$ cat config.mk
export PLATFORM = asap7
export DESIGN_NAME = mem_access_stage
export DESIGN_NICKNAME = d
export VERILOG_FILES = /design/src/rtl/mem_access_stage.sv
export SDC_FILE = /design/constraint.sdc
export NUM_CORES = 1
export LEC_CHECK = 0
export BUFFER_PORTS_ARGS = -buffer_cell BUFx2_ASAP7_75t_R
export CAP_MARGIN = 25
export CORE_MARGIN = 3
export CORE_UTILIZATION = 35
export CORNER = BC
export CTS_CLUSTER_DIAMETER = 20
export DETAILED_ROUTE_END_ITERATION = 10
export GPL_ROUTABILITY_DRIVEN = 0
export GPL_TIMING_DRIVEN = 0
export HOLD_SLACK_MARGIN = 15.0
export SYNTH_ARGS = -nofsm -noshare
export SYNTH_HDL_FRONTEND = slang
export SYNTH_SLANG_ARGS = --single-unit
$ cat constraint.sdc
# times in ps, capacitances in fF
create_clock -name clk -period 500 [get_ports clk]
set_input_delay 50 -clock clk [delete_from_list [all_inputs] [get_ports clk]]
set_output_delay 50 -clock clk [all_outputs]
set_load 3 [all_outputs]
$ cat src/rtl/mem_access_stage.sv
// MEM stage: issues loads/stores to a variable-latency data memory over a
// req/ack handshake, stalls upstream while an access is outstanding, and
// registers the MEM/WB pipeline fields. Flags misaligned and timed-out accesses.
module mem_access_stage #(
  parameter int N          = 32,
  parameter int N_REG_ADDR = 5,
  parameter int TIMEOUT    = 16
) (
  input  logic                  clk,
  input  logic                  reset,
  input  logic                  ex_valid,
  input  logic [N-1:0]          ex_alu_result,
  input  logic [N-1:0]          ex_write_data,
  input  logic [N_REG_ADDR-1:0] ex_write_reg,
  input  logic                  ex_mem_read,
  input  logic                  ex_mem_write,
  input  logic                  ex_mem_to_reg,
  input  logic                  ex_reg_write,
  output logic                  mem_stall,
  output logic                  dmem_req,
  output logic                  dmem_we,
  output logic [N-1:0]          dmem_addr,
  output logic [N-1:0]          dmem_wdata,
  input  logic                  dmem_ack,
  input  logic [N-1:0]          dmem_rdata,
  output logic                  wb_valid,
  output logic                  wb_reg_write,
  output logic                  wb_mem_to_reg,
  output logic [N_REG_ADDR-1:0] wb_write_reg,
  output logic [N-1:0]          wb_alu_result,
  output logic [N-1:0]          wb_read_data,
  output logic                  misalign_err,
  output logic                  bus_err
);

  localparam int CW = $clog2(TIMEOUT + 1);

  typedef enum logic {S_IDLE, S_WAIT} state_t;

  state_t                  state, state_d;
  logic [CW-1:0]           cnt, cnt_d;

  // Access captured when a memory op leaves IDLE; held stable through WAIT.
  logic                    we_q, we_d;
  logic [N-1:0]            addr_q, addr_d;
  logic [N-1:0]            wdata_q, wdata_d;
  logic [N_REG_ADDR-1:0]   cap_write_reg_q, cap_write_reg_d;
  logic                    cap_mem_to_reg_q, cap_mem_to_reg_d;
  logic                    cap_reg_write_q, cap_reg_write_d;
  logic                    cap_is_load_q, cap_is_load_d;

  logic                    wb_valid_d, wb_reg_write_d, wb_mem_to_reg_d;
  logic [N_REG_ADDR-1:0]   wb_write_reg_d;
  logic [N-1:0]            wb_alu_result_d, wb_read_data_d;
  logic                    misalign_d, bus_err_d;

  logic                    is_mem_op, is_aligned;

  assign is_mem_op  = ex_mem_read | ex_mem_write;
  assign is_aligned = (ex_alu_result[1:0] == 2'b00);

  // Stall and request are decoded straight from the state register.
  assign mem_stall  = (state == S_WAIT);
  assign dmem_req   = (state == S_WAIT);
  assign dmem_we    = we_q;
  assign dmem_addr  = addr_q;
  assign dmem_wdata = wdata_q;

  // Next-state and next-value logic for the FSM, counter, capture and MEM/WB fields.
  always_comb begin
    // NOTE: every signal written here gets a default first so no path can
    // leave it unassigned and infer a latch.
    state_d          = state;
    cnt_d            = cnt;
    we_d             = we_q;
    addr_d           = addr_q;
    wdata_d          = wdata_q;
    cap_write_reg_d  = cap_write_reg_q;
    cap_mem_to_reg_d = cap_mem_to_reg_q;
    cap_reg_write_d  = cap_reg_write_q;
    cap_is_load_d    = cap_is_load_q;
    wb_valid_d       = 1'b0;
    wb_reg_write_d   = 1'b0;
    wb_mem_to_reg_d  = 1'b0;
    wb_write_reg_d   = '0;
    wb_alu_result_d  = '0;
    wb_read_data_d   = '0;
    misalign_d       = 1'b0;
    bus_err_d        = 1'b0;

    case (state)
      S_IDLE: begin
        if (ex_valid) begin
          if (!is_mem_op) begin
            wb_valid_d      = 1'b1;
            wb_reg_write_d  = ex_reg_write;
            wb_mem_to_reg_d = ex_mem_to_reg;
            wb_write_reg_d  = ex_write_reg;
            wb_alu_result_d = ex_alu_result;
          end else if (!is_aligned) begin
            // Retire as a no-write instruction so the pipeline keeps moving.
            wb_valid_d = 1'b1;
            misalign_d = 1'b1;
          end else begin
            state_d          = S_WAIT;
            cnt_d            = '0;
            we_d             = ex_mem_write;
            addr_d           = ex_alu_result;
            wdata_d          = ex_write_data;
            cap_write_reg_d  = ex_write_reg;
            cap_mem_to_reg_d = ex_mem_to_reg;
            cap_reg_write_d  = ex_reg_write;
            // Read+write together is treated as a store.
            cap_is_load_d    = ex_mem_read & ~ex_mem_write;
          end
        end
      end
      S_WAIT: begin
        if (dmem_ack) begin
          // Ack wins even on the last allowed cycle.
          state_d         = S_IDLE;
          cnt_d           = '0;
          wb_valid_d      = 1'b1;
          wb_reg_write_d  = cap_reg_write_q;
          wb_mem_to_reg_d = cap_mem_to_reg_q;
          wb_write_reg_d  = cap_write_reg_q;
          wb_alu_result_d = addr_q;
          wb_read_data_d  = cap_is_load_q ? dmem_rdata : '0;
        end else if (cnt == CW'(TIMEOUT - 1)) begin
          state_d        = S_IDLE;
          cnt_d          = '0;
          wb_valid_d     = 1'b1;
          wb_write_reg_d = cap_write_reg_q;
          bus_err_d      = 1'b1;
        end else begin
          cnt_d = cnt + 1'b1;
        end
      end
      default: state_d = S_IDLE;
    endcase
  end

  // State, counter, capture and MEM/WB registers with synchronous reset.
  always_ff @(posedge clk) begin
    // NOTE: sequential state uses non-blocking assignments so every register
    // samples the pre-edge values regardless of statement order.
    if (reset) begin
      state            <= S_IDLE;
      cnt              <= '0;
      we_q             <= 1'b0;
      addr_q           <= '0;
      wdata_q          <= '0;
      cap_write_reg_q  <= '0;
      cap_mem_to_reg_q <= 1'b0;
      cap_reg_write_q  <= 1'b0;
      cap_is_load_q    <= 1'b0;
      wb_valid         <= 1'b0;
      wb_reg_write     <= 1'b0;
      wb_mem_to_reg    <= 1'b0;
      wb_write_reg     <= '0;
      wb_alu_result    <= '0;
      wb_read_data     <= '0;
      misalign_err     <= 1'b0;
      bus_err          <= 1'b0;
    end else begin
      state            <= state_d;
      cnt              <= cnt_d;
      we_q             <= we_d;
      addr_q           <= addr_d;
      wdata_q          <= wdata_d;
      cap_write_reg_q  <= cap_write_reg_d;
      cap_mem_to_reg_q <= cap_mem_to_reg_d;
      cap_reg_write_q  <= cap_reg_write_d;
      cap_is_load_q    <= cap_is_load_d;
      wb_valid         <= wb_valid_d;
      wb_reg_write     <= wb_reg_write_d;
      wb_mem_to_reg    <= wb_mem_to_reg_d;
      wb_write_reg     <= wb_write_reg_d;
      wb_alu_result    <= wb_alu_result_d;
      wb_read_data     <= wb_read_data_d;
      misalign_err     <= misalign_d;
      bus_err          <= bus_err_d;
    end
  end

endmodule

Word level (Yosys, flattened, before mapping)
Index checks and enable logic that the tools add are counted.
{"block": "totals", "ff_bits": 153, "word_cells": 71}
{"block": "op_classes", "addsub": 1, "eq_ne": 4, "n_mux": 35, "bitwise_logic": 8, "reduce_logical": 6}
{"cell": "$mux W32", "count": 3}
{"cell": "$pmux W32 S2", "count": 1}
{"cell": "$mux W5", "count": 9}
{"cell": "$pmux W5 S2", "count": 2}
{"cell": "$mux W1", "count": 16}
{"cell": "$pmux W1 S2", "count": 4}
{"cell": "$reduce_or A4 Y1", "count": 2}
{"cell": "$ne A2 B2 Y1 const B", "count": 3}
{"cell": "$not A1 Y1", "count": 6}
{"cell": "$add A5 B1 Y5 const B", "count": 1}
{"cell": "$eq A5 B4 Y1 const B", "count": 1}
{"cell": "$reduce_and A4 Y1", "count": 1}
{"cell": "$reduce_and A3 Y1", "count": 1}
{"cell": "$reduce_or A3 Y1", "count": 1}
{"cell": "$logic_not A2 Y1", "count": 1}
{"cell": "$and A1 B1 Y1", "count": 1}
{"cell": "$or A1 B1 Y1", "count": 1}

Depth between registers and ports, before layout
Gate-level depths: netlist of run 1.
{"block": "depth", "ltp_word": 5, "depth_mapped": 6, "depth_no_buf": 4}

Worst setup path after synthesis of run 1
No wires, ideal clock.
{"block": "synth_path", "path_kind": "reg2reg", "from": "register state, in the netlist dmem_req", "to": "register addr_q[22], in the netlist dmem_addr[22]", "setup_ps": 10.1, "arrival_time_ps": 167.2, "setup_slack_ps": 322.7, "path_stages_with_launch": 7, "synth_period_minus_slack_ps": 177.3, "path_cell_list": "DFFHQNx1 BUFx6f NAND2x2 OR4x2 BUFx6f OR2x2 OA211x2"}
{"block": "synth_via", "elab_chain_len": 2}
{"element": "start: declaration", "line": "40", "source": "state_t state, state_d;"}
{"element": "start signal: assignment", "line": "166", "source": "state <= state_d;"}
{"element": "$not A1 Y1 (no line)"}
{"element": "$reduce_and A4 Y1 (no line)"}
{"element": "end signal: assignment", "line": "169", "source": "addr_q <= addr_d;"}
{"element": "end: declaration", "line": "45", "source": "logic [N-1:0] addr_q, addr_d;"}
No other way between the ends.
A chain may end at the register's enable or synchronous reset.

Worst setup path in the final report of run 1
{"block": "layout_path", "from": "register state, in the netlist dmem_req", "to": "output mem_stall"}
{"element": "end: declaration", "line": "19", "source": "output logic mem_stall,"}
No word-level cell between the ends.

==> results.sh, run 1 <==
export IMPL_path_clk_slew_ps=12
export IMPL_reg2reg_slack_ps=311
export IMPL_power_density_nw_per_um2=9780
export IMPL_dp_cells=968
export IMPL_ys_ff_latch=153
export IMPL_yosys_top_cells_count="INVx1, DFFHQNx1, OA211x2"
export IMPL_cts_repair_resized=0
export IMPL_synthXorXnorAreaFrac=0
export IMPL_setup_violations=0
export IMPL_endpoint_kind="output pin"
export IMPL_drc_errors=0
export IMPL_worstPathMaxFanout=7
export IMPL_numCtsBuffers=17
export IMPL_syn_area_sq_um=81.4
export IMPL_n_antenna_cell=0
export IMPL_p_leak_nw=80.5
export IMPL_grtUsageTotal=0.0688
export IMPL_status="complete, no violations"
export IMPL_die_y_um=21.2
export IMPL_dieWidth_um=21.2
export IMPL_multiInputGateArea_sq_um=26.0
export IMPL_ir_drop_mv=3.35
export IMPL_start_kind="register"
export IMPL_hpwl_um=2030
export IMPL_synth_most_common_cell="INVx1"
export IMPL_cts_hold_buffers=131
export IMPL_cp_slowest_cell="DFFHQNx1"
export IMPL_netlist_top_cell_by_area="DFFHQNx1"
export IMPL_synth_compound_area_frac=0.168
export IMPL_setup_slack_ps=283
export IMPL_grt_pass1_vias=6483
export IMPL_vias=6734
export IMPL_crit_arrival_ps=167
export IMPL_synthTopCellsByArea="DFFHQNx1, OA211x2, INVx1, OR2x2, AO32x1"
export IMPL_period_minus_slack_ps=217
export IMPL_nNetsFinal=1125
export IMPL_synth_fa_ha_area_frac=0
export IMPL_cts_tree="done"
export IMPL_yosys_area_top_type_share=0.548
export IMPL_cts_setup_buffers=0
export IMPL_clkSinkCount=153
export IMPL_rsz0062_at_grt="no"
export IMPL_finalNonFillerCells=1139
export IMPL_hp_class="in -> reg"
export IMPL_synth_nets=718
export IMPL_drtIter0Drc=150
export IMPL_synth_simple_area_share=0.152
export IMPL_io_buffers=249
export IMPL_yosysWarnings=1
export IMPL_crit_type="reg -> out"
export IMPL_overflow=0
export IMPL_place_area_sq_um=103
export IMPL_crit_path_frequent_cell="BUFx2"
export IMPL_routed_via_density=5.91
export IMPL_setup_tns_final_ps=0
export IMPL_dp_slack_ps=290
export IMPL_ant_nets=0
export IMPL_relSlewSlack=0.857
export IMPL_area_delta_synth_final_pct=47.9
export IMPL_fp_coreArea_sq_um=225
export IMPL_cap_violations=0
export IMPL_root_buffer="BUFx4"
export IMPL_grt_max_degree=17
export IMPL_grt_pass1_wl_um=3850
export IMPL_rows=55
export IMPL_m3_length_um=1010
export IMPL_drive_above_1_share=0.597
export IMPL_initial_utilization=0.361
export IMPL_wl_per_cell_um=2.33
export IMPL_dieArea_sq_um=451
export IMPL_finalInstanceArea_sq_um=120
export IMPL_hold_viol=0
export IMPL_synth_comb_area_leader="compound AO/OA/AOI/OAI gates"
export IMPL_htreeDepth=4
export IMPL_crit_required_ps=450
export IMPL_syn_inst=609
export IMPL_fin_skew_ps=3.60
export IMPL_cpPeakStageDelay_ps=38
export IMPL_slew_violations=0
export IMPL_synth_area_per_cell_sq_um=0.134
export IMPL_io_pins=250
export IMPL_finalCritPeriodShare=0.435
export IMPL_fill_cells=1171
export IMPL_synth_top_flop_cell="DFFHQNx1"
export IMPL_postSynth_asyncResetShare=0
export IMPL_insertion_delay_ps=62
export IMPL_total_power_w=0.00118
export IMPL_worstMarginPinSlew_ps=45.7
export IMPL_crit_chain="BUFx6f > INVx1 > BUFx2 > BUFx2"
export IMPL_m4_length_um=496
export IMPL_dr_pass1_iters=4
export IMPL_clock_path_buffers=2
export IMPL_postRouteWirelength_um=2660
export IMPL_yosysSeqAreaShare=0.548
export IMPL_max_clock_freq_mhz=4600
export IMPL_regArea_sq_um=44.6
export IMPL_synth_cell_type_count=24
export IMPL_wl_m2_um=974
==> worst max-delay path, delay by kind of cell, from the launching register on <==
kind	cells	cell delay (ps)
flops	1	38
buf+inv	4	67
==> metrics by stage <==
| step | utilization | hold WS (ps) |
|---|---|---|
| after detailed placement | 0.456 | 41.6 |
| after floorplan | - | 40.2 |
| after CTS | 0.532 | 15.2 |
| final | 0.534 | 18.0 |
| after global routing | 0.534 | 15.1 |
| after global placement | 0.456 | 41.4 |
==> final cells by class <==
| type | instances | share of cell area |
|---|---|---|
| well taps | 110 | 0.0266 |
| flip-flops and latches | 153 | 0.371 |
| clock buffers | 24 | 0.0500 |
| plain buffers | 43 | 0.0314 |
| clock inverters | 8 | 0.0125 |
| repair buffers | 388 | 0.235 |
| inverters | 159 | 0.0578 |
| multi-input cells | 254 | 0.216 |
==> where the power goes <==
group	switching, W	internal [W]	total [W]	leakage (nW)
Sequential	0.00000373	0.000480	0.000484	25.1
Clock	0.000207	0.000362	0.000569	6.67
Combinational	0.0000578	0.0000670	0.000125	48.7
==> per-layer routing <==
metal / global-route usage / share of wire / vias up
M1: - / - / 2769
M2: 0.140 / 0.37 / 3407
M3: 0.111 / 0.38 / 430
M4: 0.0624 / 0.19 / 126
M5: 0.0306 / 0.065 / 2
M6: 0 / 0 / 0
M7: 0 / 0 / -
==> final timing paths <==
path | to | depth (start not counted) | from
min | wb_alu_result[11] | 3 | ex_alu_result[11]
max | mem_stall | 4 | dmem_req
min reg2reg | wb_mem_to_reg | 2 | cap_mem_to_reg_q
max reg2reg | dmem_addr[9] | 6 | dmem_req
==> layout by cell type (no fill, tap or decap), types with 2 or more instances in the layout <==
master	Yosys	final
OR2x2	70	70
BUFx3	4	4
BUFx2	31	419
OA211x2	71	71
AND2x2	6	6
BUFx12	0	2
OR3x1	4	4
AO22x1	5	5
NAND2x1	5	5
INVx5	0	3
NOR2x1	6	6
AO32x1	35	35
BUFx10	0	16
INVx6	0	2
BUFx24	0	5
INVx1	159	159
DFFHQNx1	153	153
CKINVDCx5p33	0	3
OR4x1	2	2
AND3x1	39	39
AO21x1	3	3
BUFx6f	8	8
==> logic make-up after synthesis <==
logic type	after synthesis
AO/OA/AOI/OAI	116
buffers and inverters	202
flip-flops	153
AND/OR/NAND/NOR	138
Power figures use the tool's default switching activity.
==> run 2: changes to the inputs <==
--- a/config.mk
+++ b/config.mk
@@ -5,6 +5,7 @@
 export SDC_FILE = /design/constraint.sdc
 export NUM_CORES = 1
 export LEC_CHECK = 0
+export ABC_AREA = 1
 export BUFFER_PORTS_ARGS = -buffer_cell BUFx2_ASAP7_75t_R
 export CAP_MARGIN = 25
 export CORE_MARGIN = 3
==> constraint.sdc (replaced) <==
# times in ps, capacitances in fF
create_clock -name clk -period 230 [get_ports clk]
set_input_delay 23 -clock clk [delete_from_list [all_inputs] [get_ports clk]]
set_output_delay 23 -clock clk [all_outputs]
set_load 3 [all_outputs]
==> run 2 against run 1 <==
Against the previous run:
- sequential cell count stayed put
- die area is 8.0% higher
- core utilization is 7.2 points higher
- final cell count is 34% higher
- worst hold slack worse by 1.5 ps
- setup slack worse by 260 ps
- combinational power grew to 3.5 times the previous value
- register-to-register slack worse by 290 ps
- wire length is 20% higher
- largest power group is now sequential cells
==> results.sh, run 2 <==
export IMPL_synth_most_common_cell="INVx1"
export IMPL_synth_top_flop_cell="DFFHQNx1"
export IMPL_syn_inst=661
export IMPL_wl_per_cell_um=2.09
export IMPL_yosysWarnings=1
export IMPL_drc_errors=0
export IMPL_grt_pass1_vias=7288
export IMPL_path_clk_slew_ps=14
export IMPL_place_area_sq_um=112
export IMPL_fp_coreArea_sq_um=251
export IMPL_status="complete, no violations"
export IMPL_hp_class="in -> reg"
export IMPL_dp_slack_ps=42.3
export IMPL_finalInstanceArea_sq_um=152
export IMPL_total_power_w=0.00251
export IMPL_crit_type="reg -> reg"
export IMPL_rows=58
export IMPL_n_antenna_cell=0
export IMPL_finalCritPeriodShare=0.900
export IMPL_die_y_um=22.1
export IMPL_crit_required_ps=284
export IMPL_synth_nets=770
export IMPL_synth_area_per_cell_sq_um=0.137
export IMPL_ys_ff_latch=153
export IMPL_period_minus_slack_ps=207
export IMPL_relSlewSlack=0.812
export IMPL_clkSinkCount=153
export IMPL_yosys_top_cells_count="INVx1, DFFHQNx1, AOI21x1"
export IMPL_start_kind="register"
export IMPL_postSynth_asyncResetShare=0
export IMPL_yosys_area_top_type_share=0.493
export IMPL_synthTopCellsByArea="DFFHQNx1, AOI21x1, OAI21x1, INVx1, AO32x1"
export IMPL_hold_viol=0
export IMPL_power_density_nw_per_um2=16500
export IMPL_dieArea_sq_um=487
export IMPL_grtUsageTotal=0.0700
export IMPL_ir_drop_mv=7.01
export IMPL_io_pins=250
export IMPL_setup_tns_final_ps=0
export IMPL_worstPathMaxFanout=10
export IMPL_max_clock_freq_mhz=4830
export IMPL_cts_setup_buffers=0
export IMPL_grt_max_degree=17
export IMPL_nNetsFinal=1501
export IMPL_crit_arrival_ps=261
export IMPL_area_delta_synth_final_pct=68.4
export IMPL_cap_violations=0
export IMPL_synth_cell_type_count=25
export IMPL_vias=8578
export IMPL_drtIter0Drc=111
export IMPL_cp_num_buf_inv=4
export IMPL_yosysSeqAreaShare=0.493
export IMPL_htreeDepth=4
export IMPL_clock_path_buffers=2
export IMPL_dr_pass1_iters=4
export IMPL_endpoint_kind="register"
export IMPL_slew_violations=0
export IMPL_worstMarginPinSlew_ps=60.3
export IMPL_netlist_top_cell_by_area="DFFHQNx1"
export IMPL_crit_chain="NAND2x2 > INVx5 > NAND2x2 > BUFx6f > OAI21x1 > BUFx2 > AOI21x1 > BUFx2"
export IMPL_cpPeakStageDelay_ps=53
export IMPL_fin_skew_ps=4.15
export IMPL_p_leak_nw=95.6
export IMPL_rsz0062_at_grt="no"
export IMPL_root_buffer="BUFx4"
export IMPL_drive_above_1_share=0.596
export IMPL_routed_via_density=5.64
export IMPL_setup_violations=0
export IMPL_hpwl_um=2170
export IMPL_postRouteWirelength_um=3180
export IMPL_setup_slack_ps=23.0
export IMPL_overflow=0
export IMPL_io_buffers=248
export IMPL_dieWidth_um=22.1
export IMPL_insertion_delay_ps=63
export IMPL_syn_area_sq_um=90.5
export IMPL_grt_pass1_wl_um=4210
export IMPL_numCtsBuffers=17
export IMPL_path_delay_family="buffers and inverters"
export IMPL_layout_commonest_cell="BUFx2"
export IMPL_final_cell_mix="BUFx2, INVx1, DFFHQNx1"
export IMPL_cp_slowest_cell="DFFHQNx1"
export IMPL_ant_nets=0
export IMPL_initial_utilization=0.360
export IMPL_cts_tree="done"
## run 2: path summary, 6_finish.rpt
check | depth (start not counted) | slack (ps) | end | from
worst max register to register | 8 | 23 | dmem_wdata[18] | dmem_req
worst min register to register | 1 | 36 | cap_write_reg_q[1] | cap_write_reg_q[1]
worst max-delay path | 8 | 23 | dmem_wdata[18] | dmem_req
worst min-delay path | 5 | 16 | wb_reg_write | ex_reg_write
## run 2: kinds of logic after synthesis
family / after synthesis / synth area share
flops: 153 / 0.493
simple gates: 105 / 0.109
buf+inv: 210 / 0.151
compound gates: 193 / 0.247
## run 2: layout make-up
| cell class | instances | area, sq um |
|---|---|---|
| flip-flops and latches | 153 | 44.6 |
| clock buffers | 19 | 3.88 |
| fillers | 1234 | 98.8 |
| clock inverters | 13 | 2.73 |
| repair buffers | 712 | 51.9 |
| plain buffers | 47 | 6.42 |
| multi-input cells | 298 | 32.2 |
| well taps | 116 | 3.38 |
| inverters | 163 | 7.26 |
## run 2: worst min-delay path, stage by stage
cell and delay (ps):
BUFx2 11, BUFx2 12, BUFx2 13, AND2x2 13, AO32x1 18
## run 2: timing repair
item,in CTS,in global routing
hold buffers,215,249
resized for setup,0,0
endpoints found under the setup margin,0,0
hold endpoints to repair,151,124
## run 2: routing by layer
layer  vias up  wire [um]  global-route usage
M2        4426       1110               0.140
M6           0          5                   0
M5           4        161              0.0252
M7           -          0                   0
M3         487       1350               0.120
M1        3554          -                   -
M4         107        545              0.0628
## run 2: stage by stage
stage / utilization / std cells / hold slack (ps)
after floorplan: - / 661 / 23.5
after global placement: 0.446 / 1025 / 33.2
after detailed placement: 0.446 / 1025 / 33.1
after CTS: 0.534 / 1272 / -28.5
after global routing: 0.607 / 1521 / 14.9
final: 0.607 / 1521 / 16.5
## run 2: power breakdown
part	total [W]	switching [W]	internal, W
Sequential	0.00106	0.0000197	0.00104
Clock	0.00101	0.000487	0.000525
Combinational	0.000437	0.000197	0.000240
Total	0.00251	0.000703	0.00181
==> run 3: changes to the inputs <==
--- a/config.mk
+++ b/config.mk
@@ -8,7 +8,7 @@
 export ABC_AREA = 1
 export BUFFER_PORTS_ARGS = -buffer_cell BUFx2_ASAP7_75t_R
 export CAP_MARGIN = 25
-export CORE_MARGIN = 3
+export CORE_MARGIN = 1
 export CORE_UTILIZATION = 35
 export CORNER = BC
 export CTS_CLUSTER_DIAMETER = 20
==> run 3 against run 2 <==
Against the previous run:
- sequential power barely moved
- via count rose by 0.78%
- worst hold slack improved by 0.77 ps
- clock power barely moved
- critical path type unchanged
- largest cell class unchanged
- non-clock buffer count rose by 7
- register-to-register slack barely moved
- critical path depth did not move
- first-iteration DRC count fell by 11%
- setup slack improved by 0.071 ps
- design area fell by 0.20%
- clock skew fell by 0.25 ps
==> results.sh, run 3 (synthesized netlist as in run 2, its figures left out) <==
export IMPL_crit_required_ps=284
export IMPL_initial_utilization=0.354
export IMPL_hpwl_um=1650
export IMPL_final_cell_mix="BUFx2, INVx1, DFFHQNx1"
export IMPL_hold_viol=0
export IMPL_power_density_nw_per_um2=16600
export IMPL_crit_arrival_ps=261
export IMPL_total_power_w=0.00253
export IMPL_overflow=0
export IMPL_slew_violations=0
export IMPL_die_y_um=18.1
export IMPL_place_area_sq_um=112
export IMPL_cts_setup_buffers=0
export IMPL_drive_above_1_share=0.598
export IMPL_n_antenna_cell=0
export IMPL_min_path_cells=6
export IMPL_clkSinkCount=153
export IMPL_setup_tns_final_ps=0
export IMPL_setup_violations=0
export IMPL_insertion_delay_ps=62
export IMPL_finalCritPeriodShare=0.900
export IMPL_layout_commonest_cell="BUFx2"
export IMPL_max_clock_freq_mhz=4830
export IMPL_ant_nets=0
export IMPL_grt_max_degree=17
export IMPL_vias=8645
export IMPL_routed_via_density=5.65
export IMPL_drc_errors=0
export IMPL_relSlewSlack=0.808
export IMPL_io_pins=250
export IMPL_path_clk_slew_ps=12
export IMPL_status="complete, no violations"
export IMPL_dp_cells=1027
export IMPL_hp_class="in -> reg"
export IMPL_dr_pass1_iters=4
export IMPL_cap_violations=0
export IMPL_fin_skew_ps=3.90
export IMPL_wl_per_cell_um=1.75
export IMPL_rows=59
export IMPL_setup_slack_ps=23.1
export IMPL_rsz0062_at_grt="no"
export IMPL_reg2reg_depth=8
export IMPL_dp_slack_ps=39.3
export IMPL_crit_type="reg -> reg"
export IMPL_area_delta_synth_final_pct=68.1
export IMPL_holdPathEnd="wb_write_reg[1]"
export IMPL_grt_pass1_wl_um=3720
export IMPL_clock_path_buffers=2
export IMPL_root_buffer="BUFx4"
export IMPL_drtIter0Drc=99
export IMPL_r2r_end="dmem_wdata[13]"
export IMPL_cts_hold_buffers=215
export IMPL_hold_start="reset"
export IMPL_htreeDepth=4
export IMPL_cts_tree="done"
export IMPL_finalNonFillerCells=1530
export IMPL_reg2reg_slack_ps=23
export IMPL_nNetsFinal=1508
export IMPL_dieWidth_um=18.1
export IMPL_io_buffers=248
export IMPL_start_kind="register"
export IMPL_grt_pass1_vias=7336
export IMPL_fp_coreArea_sq_um=255
export IMPL_cts_repair_resized=0
export IMPL_dieArea_sq_um=327
export IMPL_postRouteWirelength_um=2680
export IMPL_endpoint_kind="register"
export IMPL_period_minus_slack_ps=207
export IMPL_grtUsageTotal=0.0897
export IMPL_finalInstanceArea_sq_um=152
export IMPL_worstMarginPinSlew_ps=61.5
export IMPL_reg2reg_from="dmem_req"
export IMPL_numCtsBuffers=17
export IMPL_ir_drop_mv=7.10
export IMPL_worstPathMaxFanout=10
export IMPL_p_leak_nw=96.1
[run 3: cell count changes in the layout (fill, tap and decap cells not counted), moves of 3 or more]
cell    change
BUFx2       +6
BUFx4f      +3
INVx3       +3
INVx6       -3
[run 3: metrics by stage]
step	hold slack, ps	utilization
after floorplan	23.5	-
after global placement	33.7	0.438
after detailed placement	34.0	0.438
after CTS	-29.1	0.522
after global routing	14.3	0.595
final	17.3	0.595
[run 3: how the worst max path moves through the flow]
stage,from,cells after the start,end
after detailed placement,dmem_req,6,dmem_req
final,dmem_req,8,dmem_wdata[13]
after CTS,dmem_req,8,cap_mem_to_reg_q
after floorplan,dmem_req,6,dmem_req
after global routing,dmem_req,8,dmem_wdata[20]
after global placement,dmem_req,6,dmem_req
[run 3: critical path, cell delays in order, from the launching register on]
cell and delay (ps):
DFFHQNx1 53, NAND2x2 23, INVx5 13, NAND2x2 30
BUFx6f 25, OAI21x1 8, BUFx2 16, AOI21x1 9
BUFx2 14
[run 3: area by class of cell]
class | count | area, sq um
well taps | 118 | 3.44
clock buffers | 22 | 4.59
multi-input cells | 298 | 32.2
inverters | 163 | 7.26
fillers | 1242 | 103
flip-flops and latches | 153 | 44.6
plain buffers | 47 | 6.42
clock inverters | 10 | 1.14
repair buffers | 719 | 52.4
[run 3: layer usage]
layer  GRT usage  wire (um)
M2         0.193        971
M3         0.171       1290
M4        0.0532        343
M5        0.0242         73
M6             0          0
M7             0          0
[run 3: power breakdown]
group	total (W)	internal, W	switching, W
logic	0.000437	0.000242	0.000196
clock network	0.00103	0.000586	0.000442
registers	0.00106	0.00104	0.0000200
total	0.00253	0.00187	0.000658
